[src/rtl/stopwatch_pkg.sv]
// Shared segment types, constants and the BCD-to-7-segment decode used by the display path.
// Segment bit order is {g,f,e,d,c,b,a}; a 1 lights the segment before any board polarity inversion.
package stopwatch_pkg;

    typedef logic [6:0] seg_t;

    localparam seg_t SEG_BLANK = 7'b0000000;
    localparam seg_t SEG_DASH  = 7'b1000000;

    // Non-BCD codes 10..15 show a dash so a corrupted count is visible rather than silently dark.
    function automatic seg_t bcd_to_seg_f(input logic [3:0] bcd);
        seg_t seg;
        case (bcd)
            4'd0:    seg = 7'b0111111;
            4'd1:    seg = 7'b0000110;
            4'd2:    seg = 7'b1011011;
            4'd3:    seg = 7'b1001111;
            4'd4:    seg = 7'b1100110;
            4'd5:    seg = 7'b1101101;
            4'd6:    seg = 7'b1111101;
            4'd7:    seg = 7'b0000111;
            4'd8:    seg = 7'b1111111;
            4'd9:    seg = 7'b1101111;
            default: seg = SEG_DASH;
        endcase
        return seg;
    endfunction

endpackage

[src/rtl/seven_seg_scanner_if.sv]
// Display bus between the BCD count source and the scanner: count/enable in, segment/anode drive out.
// master = count source side, slave = scanner side.
interface seven_seg_scanner_if #(
    parameter int NUM_DIGITS = 2
);
    import stopwatch_pkg::*;

    logic                    enable;
    logic [4*NUM_DIGITS-1:0] number;
    seg_t                    seg;
    logic [NUM_DIGITS-1:0]   an;
    logic                    frame_done;

    modport master (output enable, number, input seg, an, frame_done);
    modport slave  (input enable, number, output seg, an, frame_done);

endinterface

[src/rtl/bcd_to_seg.sv]
// Purely combinational single-digit decoder; thin wrapper so the decode sits in its own hierarchy level.
module bcd_to_seg
    import stopwatch_pkg::*;
(
    input  logic [3:0] bcd,
    output seg_t       seg
);

    assign seg = bcd_to_seg_f(bcd);

endmodule

[src/rtl/seven_seg_scanner.sv]
// Time-multiplexed 7-segment scanner with a one-cycle blanking gap at the start of every digit slot.
// Optional build macro LEADING_ZERO_BLANK_EN turns on leading-zero blanking.
module seven_seg_scanner
    import stopwatch_pkg::*;
#(
    parameter int NUM_DIGITS     = 2,
    parameter int SCAN_DIV       = 50000,
    parameter bit SEG_ACTIVE_LOW = 1'b0
) (
    input  logic                 clk,
    input  logic                 rst,
    seven_seg_scanner_if.slave   bus
);

    localparam int SW = $clog2(SCAN_DIV);
    localparam int DW = (NUM_DIGITS > 1) ? $clog2(NUM_DIGITS) : 1;

    logic [SW-1:0]           slot_cnt;
    logic [DW-1:0]           digit;
    logic [4*NUM_DIGITS-1:0] frame;

    logic slot_last, digit_last, display, digit_blank;
    logic [3:0]            cur_bcd;
    seg_t                  dec_seg, seg_raw;
    logic [NUM_DIGITS-1:0] an_raw;

    assign slot_last  = (slot_cnt == SW'(SCAN_DIV - 1));
    assign digit_last = (digit == DW'(NUM_DIGITS - 1));

    // NOTE: sequential state uses non-blocking assignments so every register samples pre-edge values.
    always_ff @(posedge clk or posedge rst) begin
        if (rst) begin
            slot_cnt <= '0;
            digit    <= '0;
            frame    <= '0;
        end else if (!bus.enable) begin
            slot_cnt <= '0;
            digit    <= '0;
        end else begin
            // Snapshot only in digit 0's gap so a whole frame shows one coherent value.
            if (slot_cnt == '0 && digit == '0)
                frame <= bus.number;
            if (slot_last) begin
                slot_cnt <= '0;
                digit    <= digit_last ? '0 : digit + DW'(1);
            end else begin
                slot_cnt <= slot_cnt + SW'(1);
            end
        end
    end

    assign cur_bcd = frame[4*digit +: 4];

    bcd_to_seg u_dec (
        .bcd (cur_bcd),
        .seg (dec_seg)
    );

`ifdef LEADING_ZERO_BLANK_EN
    logic [NUM_DIGITS-1:0] lz_blank;

    // Walk down from the top digit; a digit is blanked while everything from it upward is zero.
    always_comb begin
        logic zero_above;
        zero_above = 1'b1;
        lz_blank   = '0;
        for (int i = NUM_DIGITS - 1; i >= 0; i--) begin
            zero_above  = zero_above & (frame[4*i +: 4] == 4'd0);
            lz_blank[i] = zero_above & (i != 0);
        end
    end

    assign digit_blank = lz_blank[digit];
`else
    assign digit_blank = 1'b0;
`endif

    // Async reset zeroes slot_cnt, so the outputs go dark the moment rst rises.
    assign display = bus.enable & (slot_cnt != '0) & ~digit_blank;
    assign seg_raw = display ? dec_seg : SEG_BLANK;
    assign an_raw  = display ? (NUM_DIGITS'(1) << digit) : '0;

    assign bus.seg        = SEG_ACTIVE_LOW ? ~seg_raw : seg_raw;
    assign bus.an         = SEG_ACTIVE_LOW ? ~an_raw  : an_raw;
    assign bus.frame_done = bus.enable & slot_last & digit_last;

endmodule
[src/flat_wrapper.sv]
// flat-port wrapper written by rule: the top's interface ports become plain ports
module seven_seg_scanner_flat import stopwatch_pkg::*;
#(
    parameter int NUM_DIGITS     = 2,
    parameter int SCAN_DIV       = 50000,
    parameter bit SEG_ACTIVE_LOW = 1'b0
)
  (clk, rst, bus_enable, bus_number, bus_seg, bus_an, bus_frame_done);
  seven_seg_scanner_if #(.NUM_DIGITS(NUM_DIGITS)) bus_i ();
  input  logic clk;
  input  logic rst;
  input wire logic [$bits(bus_i.enable)-1:0] bus_enable;
  input wire logic [$bits(bus_i.number)-1:0] bus_number;
  output wire logic [$bits(bus_i.seg)-1:0] bus_seg;
  output wire logic [$bits(bus_i.an)-1:0] bus_an;
  output wire logic [$bits(bus_i.frame_done)-1:0] bus_frame_done;
  assign bus_i.enable = bus_enable;
  assign bus_i.number = bus_number;
  assign bus_seg = bus_i.seg;
  assign bus_an = bus_i.an;
  assign bus_frame_done = bus_i.frame_done;
  seven_seg_scanner #(.NUM_DIGITS(NUM_DIGITS), .SCAN_DIV(SCAN_DIV), .SEG_ACTIVE_LOW(SEG_ACTIVE_LOW)) u_core (.clk(clk), .rst(rst), .bus(bus_i));
endmodule
[config.mk]
export PLATFORM = asap7
export DESIGN_NAME = seven_seg_scanner_flat
export DESIGN_NICKNAME = d
export VERILOG_FILES = /design/src/rtl/stopwatch_pkg.sv /design/src/rtl/seven_seg_scanner_if.sv /design/src/rtl/bcd_to_seg.sv /design/src/rtl/seven_seg_scanner.sv /design/src/flat_wrapper.sv
export SDC_FILE = /design/constraint.sdc
export NUM_CORES = 1
export LEC_CHECK = 0
export BUFFER_PORTS_ARGS = -buffer_cell BUFx3_ASAP7_75t_R
export CAP_MARGIN = 20
export CORE_MARGIN = 2.5
export CORE_UTILIZATION = 30
export CORNER = TC
export CTS_BUF_LIST = BUFx4_ASAP7_75t_R BUFx8_ASAP7_75t_R BUFx16f_ASAP7_75t_R
export DETAILED_ROUTE_END_ITERATION = 12
export PLACE_DENSITY = 0.49
export SLEW_MARGIN = 20
export SYNTH_ARGS = -nofsm -noshare
export SYNTH_HDL_FRONTEND = slang
export SYNTH_SLANG_ARGS = --single-unit
[constraint.sdc]
# times in ps, capacitances in fF
create_clock -name clk -period 396 [get_ports clk]
set_clock_uncertainty 5 [all_clocks]
set_input_delay 79.2 -clock clk [delete_from_list [all_inputs] [get_ports clk]]
set_output_delay 79.2 -clock clk [all_outputs]
set_load 3 [all_outputs]
==> flow_summary.toml, run 1 <==
[cells_and_area]
layout-drive-gt1-share = 0.427
areaGrowthSynthToFinish_pct = 32.1
final_util = 0.414
nets = 225
fill_cells = 331
diodes = 0

[run_status]
outcome = "completed"

[logic_synthesis]
async_flop_share = 1.00
ys_warn_count = 1
synthTopCellsByCount = "DFFASRHQNx1, NAND2x1, AND3x1"
syn_inst = 149
netlist.area_leader.share = 0.449
ys_types = 25
ys_ff_latch = 25
syn_area_per_cell_um2 = 0.142
synthTopCellsByArea = "DFFASRHQNx1, NAND2x1, AND3x1"
synth_most_common_cell = "DFFASRHQNx1"
seq_area_frac_synth = 0.449
synthesis.area_um2 = 21.1
synth_ff_type = "DFFASRHQNx1"
synth_largest_area_cell = "DFFASRHQNx1"

[flow_run]
cap_violations = 0

[clock_tree]
cts_root_buf = "BUFx4"
cts_tree = "done"
numCtsBuffers = 3
htree_levels = 1
clk_path_buf_depth = 2
cts.clk_slew.worst_paths_ps = 27
hold_buffers = 0
cts.sinks = 25
clk_latency_ps = 54

[die]
fp.dieArea_um2 = 179
die_w_um = 13.4
initial_core_util = 0.313
core-area_um2 = 67.4
placementRows = 30
io_pins = 21
die_y_um = 13.4

[worst_setup_path]
crit_arrival_ps = 304
cp_data_required_time_ps = 312
r2r_end = "u_core.slot_cnt[15]"
ff2ff_path_depth = 5
cp_max_fo = 7
critPathLaunchType = "flop"
path_class = "flop to primary output"
r2r_start = "u_core.slot_cnt[2]"
end_kind = "primary output"
rrSetupSlack_ps = 64

[grt]
grt_max_degree = 26
grt_usage = 0.0294
grt_pass1_wl_um = 687
grt_pass1_vias = 1465
grt_overflow = 0

[timing]
relSlewSlack = 0.328
finalSetupViolCount = 0
fin_setup_tns_ps = 0
hold_viol = 0
period_share = 0.980
worstMarginPinSlew_ps = 215
period_needed_ps = 388
slew_violations = 0
fmax_mhz = 2580

[min_path]
min_path_type = "input port to flop"
min_from = "bus_number[4]"
hold_end = "u_core.frame[4]"
hold_depth = 2

[detailed_routing]
drt_pass1_iterations = 3
drtIter0Drc = 55
drtAntennaViolNets = 0
wire_per_inst_um = 1.67
vias_per_cell = 5.89
vias = 1607
drcViolationCount = 0
drt-total-wl_um = 456

[power]
p_per_area_mw_per_mm2 = 6140
leakage_nw = 22.6
ir_worst_vdd_mv = 1.29

[place]
place_hpwl_um = 325
gp_congestion = 0.531
portBuffers = 20
==> final cells by class <==
cell class | count | area [µm²] | area share
well taps | 60 | 1.75 | 0.0627
tie cells | 25 | 1.09 | 0.0392
flip-flops and latches | 25 | 9.48 | 0.340
clock inverters | 1 | 0.0583 | 0.00209
clock buffers | 3 | 0.306 | 0.0110
repair buffers | 39 | 3.53 | 0.127
inverters | 7 | 0.335 | 0.0120
multi-input cells | 113 | 11.3 | 0.407
==> stage by stage <==
| stage | setup slack [ps] | instances | area [µm²] | total power, mW | hold WS, ps |
|---|---|---|---|---|---|
| 3_5_place_dp | 38.4 | 252 | 25.6 | 0.128 | 66.4 |
| 4_1_cts | 0.906 | 266 | 27.0 | 0.166 | 36.0 |
| 2_1_floorplan | 49.7 | 173 | 22.2 | 0.117 | 63.0 |
| 5_1_grt | -1.07 | 273 | 27.9 | 0.179 | 33.8 |
| 3_3_place_gp | 44.1 | 252 | 25.6 | 0.127 | 67.2 |
| 6_report | 8.07 | 273 | 27.9 | 0.171 | 37.3 |
==> where the power goes <==
| part | internal (mW) | total [mW] | switching, mW | leakage (nW) |
|---|---|---|---|---|
| logic | 0.0377 | 0.0698 | 0.0320 | 18.2 |
| clock network | 0.0145 | 0.0376 | 0.0231 | 0.409 |
| registers | 0.0583 | 0.0640 | 0.00570 | 3.94 |
| total | 0.111 | 0.171 | 0.0608 | 22.6 |
==> cells in the final DEF (no fill, tap or decap), types with 4 or more instances in the layout <==
cell,count
AND2x2,13
AND3x1,17
AO21x1,4
AO21x2,4
BUFx3,37
DFFASRHQNx1,25
INVx1,6
NAND2x1,20
OA21x2,13
OR2x2,4
OR3x1,5
OR5x1,4
TIEHIx1,25
==> layer usage <==
layer	share of wire	GRT usage	wire, µm	vias up
M2	0.43	0.0656	196	912
M1	-	-	-	624
M6	0	0	0	0
M5	0.037	0.0104	17	0
M4	0.053	0.00928	24	16
M7	0	0	0	-
M3	0.48	0.0570	217	55
==> how the worst max path moves through the flow <==
stage	start	endpoint	slack, ps
finish	u_core.slot_cnt[14]	bus_seg[5]	8
global route	u_core.digit	bus_seg[1]	-1
CTS	u_core.digit	bus_seg[1]	0.9
detailed placement	u_core.digit	bus_seg[5]	38
global placement	u_core.digit	bus_seg[5]	44
floorplan	u_core.digit	bus_seg[1]	50
==> critical path: stages (launching register included) <==
cell	delay, ps
DFFASRHQNx1	71
AND4x1	35
AND4x2	44
NAND2x2	14
AND2x4	24
OA211x2	38
BUFx3	22
==> cell families (layout without fill, tap and decap cells) <==
logic type	Yosys count	in the layout	share of synthesized area
other	1	25	0.00207
and+or+nand+nor	78	78	0.340
buffers and inverters	11	50	0.0283
AOI/OAI and AO/OA	29	30	0.142
xor gates and xnor gates	5	5	0.0380
DFF	25	25	0.449
==> flip-flops by register name, indices dropped and copies added, names as in the netlist <==
| name | cells |
|---|---|
| u_core.slot_cnt | 16 |
| u_core.frame | 8 |
| u_core.digit | 1 |
==> timing repair <==
| item | in CTS | in global routing |
|---|---|---|
| gates resized for setup | 5 | 8 |
| endpoints found under the hold margin | 0 | 0 |
| pin swaps | 1 | 0 |
| cloned | 0 | 1 |
| setup endpoints to repair | 6 | 4 |
| setup buffers | 10 | 6 |
No activity file was read; power rests on OpenSTA's default activity.
==> inputs of run 2 (changes only) <==
REMOVE_ABC_BUFFERS = 1   (was not set)
==> flow_summary.toml, run 2 (synthesized netlist as in run 1, its figures left out) <==
[run_status]
outcome = "completed"

[die]
fp.dieArea_um2 = 179
initial_core_util = 0.313
die_y_um = 13.4
die_w_um = 13.4
core-area_um2 = 67.4
io_pins = 21
placementRows = 30

[detailed_routing]
vias_per_cell = 5.88
drt_pass1_iterations = 3
drtAntennaViolNets = 0
vias = 1577
drcViolationCount = 0
drt-total-wl_um = 444
drtIter0Drc = 34
wire_per_inst_um = 1.66

[timing]
period_needed_ps = 393
fmax_mhz = 2550
period_share = 0.991
rsz0062_at_grt = "true"
slew_violations = 0
worstMarginPinSlew_ps = 215
finalSetupViolCount = 0
hold_viol = 0
relSlewSlack = 0.328

[worst_setup_path]
cp_data_required_time_ps = 312
end_kind = "primary output"
cp_max_fo = 7
worst_path_most_repeated_cell = "AND2x2"
rrSetupSlack_ps = 58
critPathLaunchType = "flop"
cpMaxStageDelayCell = "DFFASRHQNx1"
cp_cell_sequence = "AND2x2 > AO21x2 > AND2x2 > AO21x1 > OA211x2 > BUFx3"
crit_path_max_incr_delay_ps = 82
crit_arrival_ps = 308
path_class = "flop to primary output"

[cells_and_area]
top_regs = "u_core.slot_cnt x16, u_core.frame x8, u_core.digit x1"
regMostFlops = "u_core.slot_cnt"
areaGrowthSynthToFinish_pct = 28.8
fill_cells = 364
nets = 220
final_common_cell = "BUFx3"
final_util = 0.404
final_cell_mix = "BUFx3, DFFASRHQNx1, TIEHIx1, NAND2x1, AND3x1"
layout-drive-gt1-share = 0.404
finalNonFillerCells = 268
diodes = 0
largest_reg_flops = 16

[grt]
grt_overflow = 0
grt_pass1_wl_um = 711
grt_pass1_vias = 1436
grt_usage = 0.0302
grt_max_degree = 26

[flow_run]
cap_violations = 0

[clock_tree]
cts_root_buf = "BUFx4"
numCtsBuffers = 3
htree_levels = 1
clk_path_buf_depth = 2
cts.clk_slew.worst_paths_ps = 30
clk_latency_ps = 56
cts_tree = "done"
cts.sinks = 25

[min_path]
min_path_type = "input port to flop"

[power]
p_per_area_mw_per_mm2 = 6140
ir_worst_vdd_mv = 1.43
leakage_nw = 21.3

[place]
dp.cells = 254
place_hpwl_um = 334
portBuffers = 20
gp_congestion = 0.520
run 2: changes by cell type in the layout (fill, tap and decap cells not counted), sizes merged:
cell  previous run  this run
BUF             42        37
run 2: critical path, delay by kind of cell, from the launching register on:
| kind | cells | cell delay (ps) |
|---|---|---|
| AOI/OAI and AO/OA | 3 | 90 |
| DFF | 1 | 82 |
| and+or+nand+nor | 2 | 60 |
| buffers and inverters | 1 | 22 |
run 2: final cells by class:
cell class,count,area [µm²],share of cell area
multi-input combinational,113,11.2,0.412
sequential,25,9.48,0.349
timing repair buffer,34,2.97,0.109
tap,60,1.75,0.0643
tie,25,1.09,0.0402
inverter,7,0.321,0.0118
clock buffer,3,0.306,0.0113
clock inverter,1,0.0583,0.00214
run 2: stage by stage:
stage / hold WS, ps / total power [mW] / TNS, ps / worst slack (ps) / area (µm²)
5_1_grt: 33.2 / 0.173 / -2.59 / -2.59 / 27.2
3_5_place_dp: 67.0 / 0.128 / 0 / 35.7 / 25.8
2_1_floorplan: 63.0 / 0.115 / 0 / 48.3 / 21.9
3_3_place_gp: 66.2 / 0.127 / 0 / 41.5 / 25.8
4_1_cts: 35.4 / 0.167 / 0 / 2.06 / 26.8
6_report: 35.4 / 0.167 / 0 / 3.44 / 27.2
run 2: power breakdown:
part | internal, mW | total (mW) | switching, mW
Clock | 0.0145 | 0.0381 | 0.0236
Sequential | 0.0583 | 0.0641 | 0.00580
Combinational | 0.0340 | 0.0648 | 0.0308
Total | 0.107 | 0.167 | 0.0602
run 2: worst paths after layout:
| path | start | end | depth (start not counted) |
|---|---|---|---|
| max in group asynchronous | rst | u_core.slot_cnt[2] | 2 |
| min in group asynchronous | rst | u_core.frame[3] | 2 |
| worst min-delay path | bus_number[7] | u_core.frame[7] | 2 |
| worst min register to register | u_core.frame[7] | u_core.frame[7] | 2 |
| worst max-delay path | u_core.digit | bus_seg[5] | 6 |
| worst max register to register | u_core.slot_cnt[1] | u_core.slot_cnt[15] | 6 |
run 2: repair_timing:
item / 4_1_cts / 5_1_grt
hold buffers: 0 / 0
gates resized for setup: 6 / 1
setup endpoints to repair: 6 / 2
gates cloned: 1 / 0
setup buffers: 5 / 4
run 2: layer usage:
| layer | global-route usage | up-vias | routed length (µm) |
|---|---|---|---|
| M6 | 0 | 0 | 0 |
| M3 | 0.0593 | 71 | 221 |
| M2 | 0.0682 | 877 | 180 |
| M4 | 0.0108 | 15 | 30 |
| M5 | 0.00765 | 0 | 11 |
| M1 | - | 614 | - |
| M7 | 0 | - | 0 |
==> inputs of run 3 (changes only) <==
MAX_ROUTING_LAYER = M5   (was not set)
SKIP_CTS_REPAIR_TIMING = 1   (was not set)
==> flow_summary.toml, run 3 (synthesized netlist as in run 1, its figures left out) <==
[die]
io_pins = 21
core-area_um2 = 67.4
die_w_um = 13.4
die_y_um = 13.4
initial_core_util = 0.313
fp.dieArea_um2 = 179
placementRows = 30

[min_path]
min_path_type = "input port to flop"
hold_depth = 2

[cells_and_area]
regMostFlops = "u_core.slot_cnt"
largest_reg_flops = 16
areaGrowthSynthToFinish_pct = 31.4
final_cell_mix = "BUFx3, DFFASRHQNx1, TIEHIx1, NAND2x1, AND3x1"
diodes = 0
finalNonFillerCells = 273
nets = 225
top_regs = "u_core.slot_cnt x16, u_core.frame x8, u_core.digit x1"
fill_cells = 390
final_util = 0.412
layout-drive-gt1-share = 0.427
final_common_cell = "BUFx3"
final_area_um2 = 27.7

[detailed_routing]
drt-total-wl_um = 447
drtIter0Drc = 25
wire_per_inst_um = 1.64
drtAntennaViolNets = 0
vias = 1566
vias_per_cell = 5.74
drt_pass1_iterations = 3
drcViolationCount = 0

[clock_tree]
numCtsBuffers = 3
clk_path_buf_depth = 2
clk_latency_ps = 54
cts.sinks = 25
cts_root_buf = "BUFx4"
cts.clk_slew.worst_paths_ps = 27
htree_levels = 1
cts_tree = "done"

[timing]
slew_violations = 0
relSlewSlack = 0.313
whs_ps = 37.3
hold_viol = 0
finalSetupViolCount = 0
rsz0062_at_grt = "false"
period_share = 0.976
worstMarginPinSlew_ps = 220
fmax_mhz = 2590
period_needed_ps = 386

[grt]
grt_pass1_wl_um = 690
grt_max_degree = 26
grt_usage = 0.0376
grt_overflow = 0
grt_pass1_vias = 1421

[worst_setup_path]
cp_data_required_time_ps = 312
path_class = "flop to primary output"
ff2ff_path_depth = 5
cp_max_fo = 6
crit_arrival_ps = 302
end_kind = "primary output"
critPathLaunchType = "flop"

[place]
gp_congestion = 0.564
placed_area_um2 = 25.8
place_hpwl_um = 336
portBuffers = 20
dp.cells = 254

[run_status]
outcome = "completed"

[power]
ir_worst_vdd_mv = 1.43
leakage_nw = 21.9
p_per_area_mw_per_mm2 = 6300

[flow_run]
cap_violations = 0
==> run 3: layout make-up <==
cell class	instances	area, µm²	share of cell area
timing repair buffer	39	3.41	0.123
clock buffer	4	0.408	0.0147
multi-input combinational	113	11.3	0.407
tap	60	1.75	0.0631
tie	25	1.09	0.0394
inverter	7	0.321	0.0116
sequential	25	9.48	0.342
==> run 3: path summary, 6_finish.rpt <==
path | endpoint | start | slack [ps]
worst max-delay path | bus_seg[5] | u_core.slot_cnt[6] | 10
worst min-delay path | u_core.frame[6] | bus_number[6] | 37
worst max register to register | u_core.slot_cnt[15] | u_core.slot_cnt[2] | 66
worst min register to register | u_core.frame[2] | u_core.frame[2] | 65
max in group asynchronous | u_core.slot_cnt[14] | rst | 281
min in group asynchronous | u_core.frame[3] | rst | 68
==> run 3: routing by layer <==
metal | track usage | routed length [µm] | vias up
M7 | - | 0 | -
M3 | 0.0567 | 213 | 58
M6 | - | 0 | 0
M1 | - | - | 624
M5 | 0.00855 | 12 | 0
M4 | 0.0117 | 34 | 15
M2 | 0.0631 | 187 | 869
==> run 3: metrics by stage <==
stage          setup WS [ps]  power [mW]  setup TNS (ps)
4_1_cts                -26.5       0.168           -85.7
2_1_floorplan           48.3       0.115               0
3_5_place_dp            35.9       0.128               0
5_1_grt                0.465       0.181               0
3_3_place_gp            41.4       0.127               0
6_report                9.61       0.175               0
==> run 3: power by group <==
part           switching, mW  internal [mW]
clock network         0.0228         0.0183
logic                 0.0316         0.0376
registers            0.00597         0.0583
==> run 3: critical path, stage by stage (launching register included) <==
cell and delay (ps):
DFFASRHQNx1 74, AND4x1 36, AND4x2 42, NAND2x2 13
AND2x4 22, OA211x2 37, BUFx3 22
